### config.mk
export PLATFORM = ihp-sg13g2
export DESIGN_NAME = shift_reg_seq
export DESIGN_NICKNAME = d
export VERILOG_FILES = /design/src/rtl/shift_reg_seq.sv
export SDC_FILE = /design/constraint.sdc
export NUM_CORES = 1
export LEC_CHECK = 0
export BUFFER_PORTS_ARGS = -buffer_cell sg13g2_buf_4
export CELL_PAD_IN_SITES_DETAIL_PLACEMENT = 2
export CELL_PAD_IN_SITES_GLOBAL_PLACEMENT = 2
export CORE_MARGIN = 18
export CORE_UTILIZATION = 30
export DETAILED_ROUTE_END_ITERATION = 10
export GPL_TIMING_DRIVEN = 0
export MAX_ROUTING_LAYER = Metal4
export PLACE_DENSITY = 0.81
export SLEW_MARGIN = 20
export SYNTH_ARGS = -nofsm -noshare
export SYNTH_HDL_FRONTEND = slang
export SYNTH_SLANG_ARGS = --single-unit
### constraint.sdc
create_clock -name clk -period 1.3 [get_ports clk]
set_input_delay 0.065 -clock clk [delete_from_list [all_inputs] [get_ports clk]]
set_output_delay 0.065 -clock clk [all_outputs]
set_load 0.01 [all_outputs]
### src/rtl/shift_reg_seq.sv
// shift_reg_seq: multicycle shift register unit. Performs LOAD and
// logical/arithmetic/rotate shifts one bit position per clock, and hands
// completion back to the control FSM with a busy/done handshake.
//
// Ports:
//   clk      - system clock, rising edge
//   reset    - asynchronous active-low reset
//   start    - command strobe, sampled only in IDLE
//   op       - 000 NOP, 001 LOAD, 010 SLL, 011 SRL, 100 SRA, 101 ROL,
//              110 ROR, 111 reserved (NOP)
//   shamt    - shift count, sampled with start
//   data_in  - operand captured by LOAD
//   data_out - shift register contents (registered)
//   busy     - high while a shift is in progress (registered)
//   done     - one-cycle completion pulse (registered)
module shift_reg_seq #(
    parameter int unsigned WIDTH = 32,
    parameter int unsigned NBITS = 5
) (
    input  logic             clk,
    input  logic             reset,
    input  logic             start,
    input  logic [2:0]       op,
    input  logic [NBITS-1:0] shamt,
    input  logic [WIDTH-1:0] data_in,
    output logic [WIDTH-1:0] data_out,
    output logic             busy,
    output logic             done
);

    localparam int unsigned OP_W = 3;

    localparam logic [OP_W-1:0] OP_NOP  = 3'b000;
    localparam logic [OP_W-1:0] OP_LOAD = 3'b001;
    localparam logic [OP_W-1:0] OP_SLL  = 3'b010;
    localparam logic [OP_W-1:0] OP_SRL  = 3'b011;
    localparam logic [OP_W-1:0] OP_SRA  = 3'b100;
    localparam logic [OP_W-1:0] OP_ROL  = 3'b101;
    localparam logic [OP_W-1:0] OP_ROR  = 3'b110;

    typedef enum logic [1:0] {
        IDLE  = 2'b00,
        SHIFT = 2'b01,
        DONE  = 2'b10
    } state_t;

    state_t            state, state_nxt;
    logic [WIDTH-1:0]  data_nxt;
    logic [WIDTH-1:0]  step;
    logic [NBITS-1:0]  count, count_nxt;
    logic [OP_W-1:0]   op_q, op_nxt;

    // State and datapath registers; busy/done are decoded from the next state
    // so they are flops that mirror the state register exactly.
    always_ff @(posedge clk or negedge reset) begin
        if (!reset) begin
            state    <= IDLE;
            data_out <= '0;
            count    <= '0;
            op_q     <= OP_NOP;
            busy     <= 1'b0;
            done     <= 1'b0;
        end else begin
            state    <= state_nxt;
            data_out <= data_nxt;
            count    <= count_nxt;
            op_q     <= op_nxt;
            busy     <= (state_nxt == SHIFT);
            done     <= (state_nxt == DONE);
        end
    end

    // Single-bit step for the latched operation.
    always_comb begin
        step = data_out;
        case (op_q)
            OP_SLL:  step = {data_out[WIDTH-2:0], 1'b0};
            OP_SRL:  step = {1'b0, data_out[WIDTH-1:1]};
            OP_SRA:  step = {data_out[WIDTH-1], data_out[WIDTH-1:1]};
            OP_ROL:  step = {data_out[WIDTH-2:0], data_out[WIDTH-1]};
            OP_ROR:  step = {data_out[0], data_out[WIDTH-1:1]};
            default: step = data_out;
        endcase
    end

    // Next-state and datapath control.
    always_comb begin
        state_nxt = state;
        data_nxt  = data_out;
        count_nxt = count;
        op_nxt    = op_q;

        case (state)
            IDLE: begin
                if (start) begin
                    state_nxt = DONE;
                    case (op)
                        OP_LOAD: data_nxt = data_in;
                        OP_SLL, OP_SRL, OP_SRA, OP_ROL, OP_ROR: begin
                            // Zero count completes immediately with no data change.
                            if (shamt != '0) begin
                                state_nxt = SHIFT;
                                op_nxt    = op;
                                count_nxt = shamt;
                            end
                        end
                        default: ;
                    endcase
                end
            end
            SHIFT: begin
                data_nxt  = step;
                count_nxt = count - NBITS'(1);
                if (count == NBITS'(1)) begin
                    state_nxt = DONE;
                end
            end
            DONE: begin
                state_nxt = IDLE;
            end
            default: begin
                state_nxt = IDLE;
            end
        endcase
    end

endmodule

[After elaboration in Yosys (flattened, before gate mapping)]
Cells that the tools add are included.
Word-level totals
  bits in latches: 0
  memories: 0
  bits in writable memories: 0
  register bits after elaboration: 44
  output and inout bits: 34
  ROM bits: 0
  logic and storage cells: 51
  input bits: 43
Cells by class
  equality and inequality tests: 22
  mux-type cells: 13
  shifts and indexed selects: 0
  div/mod/pow operators: 0
  $mul: 0
  add/subtract/negate cells: 1
  bitwise gates (word level): 0
  reductions and logical operators: 8
  $lt $le $gt $ge: 0
Operator list (number)
  32-bit one-hot mux with 5 select lines: 1
  32-bit 2-to-1 mux: 2
  32-bit one-hot mux with 2 select lines: 1
  3-bit == test, second input constant: 6
  5-bit 2-to-1 mux: 3
  3-bit by 2-bit == test with 1-bit output, second input constant: 4
  4-bit AND reduction: 3
  5-bit one-hot mux with 2 select lines: 1
  2-bit 2-to-1 mux: 4
  2-bit inequality test, second input constant: 3
  6-bit inequality test, second input constant: 1
  5-bit by 1-bit == test with 1-bit output, second input constant: 1
  5-bit inequality test, second input constant: 1
  5-bit AND reduction: 1
  5-bit nonzero test: 1
  5-bit OR reduction: 1
  5-bit by 1-bit subtractor with 5-bit output, second input constant: 1
  2-bit by 1-bit == test with 1-bit output, second input constant: 2
  2-bit by 1-bit inequality test with 1-bit output, second input constant: 2
  2-bit one-hot mux with 2 select lines: 1
  3-bit by 1-bit == test with 1-bit output, second input constant: 1
  2-bit == test, second input constant: 1
  2-bit zero test: 1
  2-bit nonzero test: 1

[Depth between registers and ports, before layout]
Gate-level depths: netlist of run 1.
  depth in word-level cells: 6
  gate-level depth with buffers: 6
  mapped depth without buffers: 4

[Worst setup path after synthesis of run 1]
OpenSTA, ideal clock, no wires.
  kind: reg-to-reg
  start: register op_q[2]
  end: register data_out[16]
  clock period less this slack: 1.009 ns
  data arrival time: 0.871 ns
  setup time: 0.139 ns
  cell stages (with the launch flop): 7
  path buffers: 2
  slack: 0.291 ns
  data required time: 1.161 ns
  cells stage by stage: dfrbpq_1 buf_8 nand3b_1 nand2_2 buf_8 mux2_1 a221oi_1
On the way
  cells in the longest elaborated chain, start to end: 3
  elaborated cells between the ends (all ways): 9
RTL lines
  from (decl): line 51  | logic [OP_W-1:0] op_q, op_nxt;
  from (signal assigned): line 67  | op_q <= op_nxt;
  3-bit == test or 3-bit by 2-bit == test with 1-bit output (tied branches): line 76  | case (op_q)
  32-bit one-hot mux with 5 select lines or 6-bit inequality test (tied branches)
  32-bit one-hot mux with 2 select lines or 4-bit AND reduction (tied branches)
  to (signal assigned): line 65  | data_out <= data_nxt;
  to (decl): line 26  | output logic [WIDTH-1:0] data_out,
Parallel ways exist; a longest one is shown, timed or not.
A chain may end at the register's enable or synchronous reset.

[Worst setup path in the final report of run 1]
  start: register op_q[1]
  end: register data_out[21]
Same word-level chain as after synthesis.

==> results of run 1 <==
-- critical path, cell delays in order (launching register included) --
cell      delay, ns
dfrbpq_1       0.23
buf_4          0.14
nand3b_1       0.13
nand2_2        0.11
buf_8          0.10
buf_8          0.08
mux2_1         0.16
a221oi_1       0.15
-- layer usage --
layer / vias to the layer above / wire length, µm / track usage [%]
Metal5: - / 0 / -
Metal4: 0 / 66 / 0
Metal3: 27 / 5180 / 10.3
Metal2: 1083 / 7170 / 17.6
Metal1: 1224 / - / -
-- Yosys cell counts (2+ instances only) --
master	instances
inv_1	38
nand2b_1	8
nand2_1	5
a21o_1	4
nand4_1	2
and3_1	2
buf_4	3
dfrbpq_1	42
nand3b_1	3
and2_1	2
a21oi_1	5
nor4_1	2
nor2_1	38
nor2b_2	2
buf_1	6
mux2_1	34
nor2b_1	5
nand3_1	5
buf_8	5
a221oi_1	35
o21ai_1	4
a22oi_1	2
nor3_1	2
-- timing repair --
action / CTS / global route
endpoints found under the setup margin: 26 / 26
resized for setup: 14 / 12
pin swaps: 2 / 5
setup buffers: 5 / 5
endpoints found under the hold margin: 1 / 13
hold buffers: 1 / 13
cloned: 0 / 0
-- report_power, final --
group / internal, mW / switching (mW) / total (mW)
clock network: 0.269 / 0.332 / 0.601
logic: 1.82 / 1.36 / 3.18
registers: 2.32 / 0.263 / 2.58
total: 4.40 / 1.95 / 6.36
-- metrics by stage --
step                      power (mW)  instance area (µm²)  TNS, ns
final                           6.36                 6340        0
after global routing            6.75                 6340  -0.0468
after CTS                       6.17                 6010        0
after detailed placement        5.41                 5740    -4.81
after global placement          5.17                 5580        0
after floorplan                 4.32                 4470        0
-- registers in the layout (all words and copies together), names as in the netlist --
name and flops:
data_out 32, count 5, op_q 3, busy 1
done 1
-- worst paths after layout --
check,startpoint,end,cells past startpoint
worst min register to register,done,done,1
worst min-delay path,shamt[3],count[3],3
worst max-delay path,op_q[1],data_out[21],7
max in group asynchronous,reset,count[0],3
min in group asynchronous,reset,data_out[9],2
worst max register to register,op_q[1],data_out[21],7
-- area by class of cell --
type                            count  area (µm²)  area share, %
Buffer                             15         214           3.38
Clock buffer                        9         131           2.06
Clock inverter                      6        32.7          0.515
Inverter                           38         209           3.29
Multi-Input combinational cell    165        2000           31.5
Sequential cell                    42        2060           32.6
Timing Repair Buffer              122        1690           26.7
-- logic make-up (layout without fill, tap and decap cells) --
group | after synthesis | in the layout
compound gates | 50 | 50
buf+inv | 53 | 190
flops | 42 | 42
mux | 34 | 34
simple gates | 81 | 81
==> flow_metrics.tcl, run 1 <==
set metrics [dict create \
    synth_nets 303 \
    place_congestion 0.605 \
    vias 2334 \
    hpwl_um 9620 \
    syn_inst 260 \
    placed_cells 358 \
    initial_core_util_pct 30.5 \
    synthTopCellsByArea "dfrbpq_1 (46%), mux2_1 (14%), a221oi_1 (11%)" \
    final_common_cell "buf_4" \
    cap_violations 0 \
    die-area_um2 25000 \
    antenna_found_initial 0 \
    grt_max_degree 9 \
    cts_made_buffers 9 \
    synthSimpleGateAreaFrac_pct 16.0 \
    areaGrowthSynthToFinish_pct 41.6 \
    drt-pass1-iter-count 4 \
    totalWireLength_um 12400 \
    hold_violations 0 \
    layoutNonFillerInstCount 397 \
    final_util_pct 43.1 \
    setup_violations 0 \
    start_kind "register" \
    muxShareOfSynthArea_pct 13.8 \
    ys_warn_count 1 \
    final_cell_mix "buf_4 (89), inv_1 (43), dfrbpq_1 (39)" \
    grt_pass1_vias 2614 \
    die_y_um 158 \
    slew_violations 0 \
    cts-root-buf "buf_4" \
    viasPerCell 5.88 \
    relSlewSlack_pct 86.7 \
    synth_ff_type "dfrbpq_1" \
    path_max_fanout 8 \
    power_density_nw_per_um2 1000 \
    clk_pin_slew_ns 0.05 \
    ys_seq_area_share_pct 46.0 \
    ant_nets 0 \
    arrival_ns 1.33 \
    cts_buffer_depth 2 \
    insertion_delay_ns 0.24 \
    port_buffers 76 \
    grt_pass1_wl_um 18800 \
    drv_fanout 0 \
    finalCritPeriodShare_pct 94.8 \
    peakVddDrop_mv 11.5 \
    skew_ns 0.00659 \
    synth_comb_area_leader "simple AND/OR/NAND/NOR gates" \
    htree_num_levels 3 \
    rows 32 \
    taps 0 \
    drc_errors 0 \
    cts_tree "built" \
    antenna_cells 0 \
    drt_iter0_markers 119 \
    fill_cells 973 \
    die_w_um 158 \
    wl_per_cell_um 31.3 \
    post-place-ws_ns -0.233 \
    io_pins 77 \
    whs_ns 0.00651 \
    cp.required_ns 1.40 \
    critical_path_class "reg2reg" \
    grtUsageTotal_pct 9.39 \
    synth_top_cell_by_area "dfrbpq_1" \
    power_leakage_nw 560 \
    coreArea_um2 14700 \
    synth_area_per_cell_um2 17.2 \
    cts_sinks 42 \
    fin_nets 436 \
    netlist_area_um2 4470 \
    fin_ws_ns 0.0676 \
    ys_seq_elements 42 \
    fmaxAchievable_mhz 811 \
    worst_pin_slew_ns 0.334 \
    min_period_ns 1.23 \
    cp-end-kind "register" \
    synth_compound_area_share_pct 14.8 \
    min_path_type "in2reg" \
    status "finished, final reports clean" \
    reg2reg_slack_ns 0.07 \
    grt-ovfl-total 0 \
    yosys.area.top_type_share_pct 46.0 \
    yosysUniqueCellTypes 29 \
    post_route_cells_drive_above_1_share_pct 29.2 \
    synth-xor-area-share_pct 0 \
]
No activity file was read; power rests on OpenSTA's default activity.
==> run 2, diff against run 1 <==
--- a/config.mk
+++ b/config.mk
@@ -8,7 +8,7 @@
 export BUFFER_PORTS_ARGS = -buffer_cell sg13g2_buf_4
 export CELL_PAD_IN_SITES_DETAIL_PLACEMENT = 2
 export CELL_PAD_IN_SITES_GLOBAL_PLACEMENT = 2
-export CORE_MARGIN = 18
+export CORE_MARGIN = 35
 export CORE_UTILIZATION = 30
 export DETAILED_ROUTE_END_ITERATION = 10
 export GPL_TIMING_DRIVEN = 0
==> flow_metrics.tcl, run 2 (same netlist as run 1, synthesis figures left out) <==
set metrics [dict create \
    fin_tns_setup_ns 0 \
    setup_violations 0 \
    initial_core_util_pct 31.3 \
    fin_nets 433 \
    areaGrowthSynthToFinish_pct 38.8 \
    skew_ns 0.00847 \
    critical_path_class "reg2reg" \
    finalCritPeriodShare_pct 95.8 \
    grtUsageTotal_pct 6.83 \
    viasPerCell 5.99 \
    cap_violations 0 \
    grt-ovfl-total 0 \
    totalWireLength_um 13700 \
    insertion_delay_ns 0.24 \
    cts-root-buf "buf_4" \
    htree_num_levels 3 \
    die-area_um2 36900 \
    coreArea_um2 14300 \
    drt_iter0_markers 110 \
    worst_pin_slew_ns 0.330 \
    slew_violations 0 \
    drt-metal2-wl_um 7880 \
    grt_max_degree 9 \
    wl_per_cell_um 34.8 \
    min_path_type "in2reg" \
    cts_sinks 42 \
    cp.required_ns 1.39 \
    reg2reg_slack_ns 0.05 \
    largest_register_ffs 32 \
    peakVddDrop_mv 11.1 \
    power_leakage_nw 540 \
    power_density_nw_per_um2 994 \
    final_cell_mix "buf_4 (92), inv_1 (43), nor2_1 (38), dfrbpq_1 (38), a221oi_1 (35)" \
    fill_cells 947 \
    clk_pin_slew_ns 0.05 \
    wl_metal3_um 5750 \
    dr_wl_metal4_um 58 \
    post_route_cells_drive_above_1_share_pct 30.2 \
    placed_cells 358 \
    grt_pass1_wl_um 20200 \
    ant_nets 0 \
    start_kind "register" \
    fmaxAchievable_mhz 803 \
    rows 31 \
    drv_fanout 0 \
    vias 2360 \
    taps 0 \
    cts_made_buffers 9 \
    port_buffers 76 \
    cts_tree "built" \
    path_max_fanout 8 \
    final_common_cell "buf_4" \
    grt_pass1_vias 2644 \
    regArea_um2 2060 \
    antenna_found_initial 0 \
    top_regs "data_out: 32 flops, count: 5 flops, op_q: 3 flops" \
    die_y_um 192 \
    cts_buffer_depth 2 \
    io_pins 77 \
    place_congestion 0.643 \
    layoutNonFillerInstCount 394 \
    drc_errors 0 \
    drt-pass1-iter-count 4 \
    min_period_ns 1.25 \
    regMostFlops "data_out" \
    arrival_ns 1.33 \
    antenna_cells 0 \
    relSlewSlack_pct 86.8 \
    p_total_mw 6.17 \
    hpwl_um 11100 \
    multiInputGateArea_um2 2000 \
    die_w_um 192 \
    status "finished, final reports clean" \
    hold_violations 0 \
    cp-end-kind "register" \
]
[run 2: changes by cell type in the layout (fill, tap and decap cells not counted)]
cell / change
dfrbpq_1: -1
dfrbpq_2: +1
nand2b_2: +1
buf_16: -2
nand2b_1: -1
buf_8: -2
buf_4: +3
buf_2: +2
buf_1: -1
dlygate4sd3_1: -3
[run 2: power breakdown]
part,internal (mW),total [mW],switching [mW]
clock network,0.269,0.596,0.327
registers,2.32,2.56,0.237
logic,1.67,3.02,1.36
total,4.25,6.17,1.92
[run 2: per-stage QoR]
step	setup WS (ns)	area [µm²]	util [%]	hold WS, ns
6_report	0.0541	6210	43.5	0.0233
3_5_place_dp	-0.181	5740	40.2	0.255
2_1_floorplan	0.291	4470	-	0.162
4_1_cts	0.000314	5980	41.8	0.00224
5_1_grt	-0.00292	6210	43.5	0.000868
3_3_place_gp	0.113	5580	39.0	0.250
[run 2: timing repair]
| action | 4_1_cts | 5_1_grt |
|---|---|---|
| hold buffers | 2 | 9 |
| gates cloned | 0 | 0 |
| resized for setup | 12 | 11 |
| endpoints found under the setup margin | 28 | 28 |
| hold endpoints to repair | 2 | 9 |
| setup buffers | 3 | 7 |
| pin swaps | 2 | 6 |
[run 2: path summary, 6_finish.rpt]
path | start | end | cells past startpoint
setup / recovery | done | data_out[19] | 7
hold / removal | data_in[23] | data_out[23] | 3
setup reg to reg | done | data_out[19] | 7
hold reg to reg | done | done | 1
max in group asynchronous | reset | data_out[2] | 4
min in group asynchronous | reset | op_q[2] | 2
[run 2: per-layer routing]
| layer | GRT usage (%) | vias up | share of wire (%) |
|---|---|---|---|
| Metal3 | 7.54 | 16 | 42 |
| Metal1 | - | 1227 | - |
| Metal4 | 0 | 0 | 0.42 |
| Metal2 | 12.8 | 1117 | 58 |
| Metal5 | - | - | 0 |
[run 2: area by class of cell]
class | count | area share [%]
flip-flops and latches | 42 | 33.2
repair buffers | 119 | 25.1
inverters | 38 | 3.36
plain buffers | 15 | 3.45
clock buffers | 9 | 2.10
multi-input cells | 165 | 32.2
clock inverters | 6 | 0.526
[run 2: worst max-delay path, cell delays in order, from the launching register on]
cell	delay, ns
dfrbpq_2	0.22
nor2b_2	0.08
nand4_1	0.16
buf_2	0.13
nor2b_2	0.11
buf_4	0.10
buf_2	0.13
a221oi_1	0.17
==> run 3, diff against run 2 <==
--- a/config.mk
+++ b/config.mk
@@ -8,12 +8,12 @@
 export BUFFER_PORTS_ARGS = -buffer_cell sg13g2_buf_4
 export CELL_PAD_IN_SITES_DETAIL_PLACEMENT = 2
 export CELL_PAD_IN_SITES_GLOBAL_PLACEMENT = 2
-export CORE_MARGIN = 35
-export CORE_UTILIZATION = 30
+export CORE_MARGIN = 30
+export CORE_UTILIZATION = 34
 export DETAILED_ROUTE_END_ITERATION = 10
 export GPL_TIMING_DRIVEN = 0
 export MAX_ROUTING_LAYER = Metal4
-export PLACE_DENSITY = 0.81
+export PLACE_DENSITY = 0.9
 export SLEW_MARGIN = 20
 export SYNTH_ARGS = -nofsm -noshare
 export SYNTH_HDL_FRONTEND = slang
==> flow_metrics.tcl, run 3 (same netlist as run 1, synthesis figures left out) <==
set metrics [dict create \
    status "finished, violations left" \
    violations "negative setup slack" \
    io_pins 77 \
    die-area_um2 30500 \
    post-place-ws_ns -0.272 \
    insertion_delay_ns 0.24 \
    grt.metal3_usage_pct 9.05 \
    metal2_usage_pct 16.0 \
    wl_per_cell_um 39.3 \
    fin_nets 442 \
    totalWireLength_um 15800 \
    setup_violations 2 \
    final_common_cell "buf_4" \
    final_cell_mix "buf_4 (89), inv_1 (43), dfrbpq_1 (39)" \
    taps 0 \
    regMostFlops "data_out" \
    crit_top_cell "buf_1" \
    port_buffers 76 \
    cts_made_buffers 9 \
    areaGrowthSynthToFinish_pct 44.0 \
    grtUsageTotal_pct 8.40 \
    die_w_um 175 \
    fmaxAchievable_mhz 751 \
    grt-ovfl-total 0 \
    cts_sinks 42 \
    viasPerCell 6.46 \
    min_path_type "in2reg" \
    drt-pass1-iter-count 4 \
    worst_path_max_delay_cell "dfrbpq_2" \
    path_delay_family "buffers and inverters" \
    grt.metal4_usage_pct 0 \
    cts_buffer_depth 2 \
    die_y_um 175 \
    min_period_ns 1.33 \
    vias 2603 \
    drc_errors 0 \
    slew_violations 0 \
    post_route_cells_drive_above_1_share_pct 28.8 \
    wl_metal3_um 6260 \
    worstPathCellList "buf_1 -> nand2b_1 -> nand2_2 -> buf_8 -> buf_1 -> mux2_1 -> a221oi_1" \
    placed_cells 358 \
    path_max_fanout 4 \
    initial_core_util_pct 34.5 \
    peakVddDrop_mv 9.80 \
    coreArea_um2 13000 \
    power_density_nw_per_um2 1040 \
    drt_iter0_markers 122 \
    rows 30 \
    place_congestion 0.658 \
    drt-metal2-wl_um 8990 \
    ant_nets 0 \
    clk_pin_slew_ns 0.05 \
    power_leakage_nw 455 \
    cts-root-buf "buf_4" \
    hpwl_um 10800 \
    relSlewSlack_pct 86.2 \
    cap_violations 0 \
    reg2reg_slack_ns -0.03 \
    hold_violations 0 \
    antenna_cells 0 \
    grt_pass1_vias 2615 \
    start_kind "register" \
    critical_path_class "reg2reg" \
    cp-end-kind "register" \
    largest_register_ffs 32 \
    cp.required_ns 1.38 \
    dr_wl_metal4_um 574 \
    top_regs "data_out: 32 flops, count: 5 flops, op_q: 3 flops" \
    grt_pass1_wl_um 20700 \
    arrival_ns 1.41 \
    top_usage_layer "Metal2" \
    worst_pin_slew_ns 0.346 \
    cpPeakStageDelay_ns 0.22 \
    finalCritPeriodShare_pct 102 \
    fin_ws_ns -0.0315 \
    antenna_found_initial 0 \
    crit_buf_inv 3 \
    skew_ns 0.0110 \
    layoutNonFillerInstCount 403 \
    grt_max_degree 9 \
    cts_tree "built" \
    htree_num_levels 3 \
    drv_fanout 0 \
]
## run 3: cell count changes in the layout (fill, tap and decap cells not counted)
cell           change
buf_1              +6
buf_2              -4
dlygate4sd3_1      +4
buf_16             +3
buf_4              -3
buf_8              +3
dfrbpq_1           +1
dfrbpq_2           -1
nand2b_1           +1
nand2b_2           -1
## run 3: power breakdown
| part | total [mW] | switching (mW) | internal, mW |
|---|---|---|---|
| Sequential | 2.59 | 0.271 | 2.32 |
| Combinational | 3.48 | 1.55 | 1.93 |
| Clock | 0.621 | 0.352 | 0.269 |
| Total | 6.69 | 2.18 | 4.52 |
## run 3: final timing paths
path	startpoint	endpoint	cells past startpoint
max	op_q[2]	data_out[7]	7
min	data_in[26]	data_out[26]	3
max reg2reg	op_q[2]	data_out[7]	7
min reg2reg	done	done	1
max in group asynchronous	reset	data_out[23]	5
min in group asynchronous	reset	data_out[8]	2
## run 3: layout make-up
type	count	area, µm²
buffer	14	191
clock buffer	9	131
clock inverter	6	32.7
fill	800	6510
inverter	38	209
multi-input combinational	165	2000
sequential	42	2060
timing repair buffer	129	1820
## run 3: tightest hold or removal path: stages
cell	delay (ns)
buf_4	0.06
nor2_1	0.06
a221oi_1	0.04
## run 3: routing by layer
metal   part of all wire [%]  vias up
Metal4                   3.6        0
Metal5                     0        -
Metal2                    57     1282
Metal1                     -     1243
Metal3                    40       78
## run 3: stage by stage
step           hold slack (ns)  power [mW]  setup TNS (ns)  utilization (%)  instance area [µm²]
5_1_grt                -0.0137        7.03           -1.03             49.7                 6440
3_3_place_gp             0.249        5.18               0             43.1                 5580
4_1_cts               0.000540        6.24               0             46.4                 6010
3_5_place_dp             0.254        5.44           -5.61             44.3                 5740
6_report                0.0108        6.69         -0.0324             49.7                 6440
2_1_floorplan            0.162        4.32               0                -                 4470
## run 3: repair_timing
action / CTS / global route
endpoints found under the hold margin: 1 / 14
gates resized for setup: 16 / 12
pin swaps: 3 / 8
setup buffers: 4 / 12
hold buffers: 1 / 14
endpoints found under the setup margin: 28 / 26
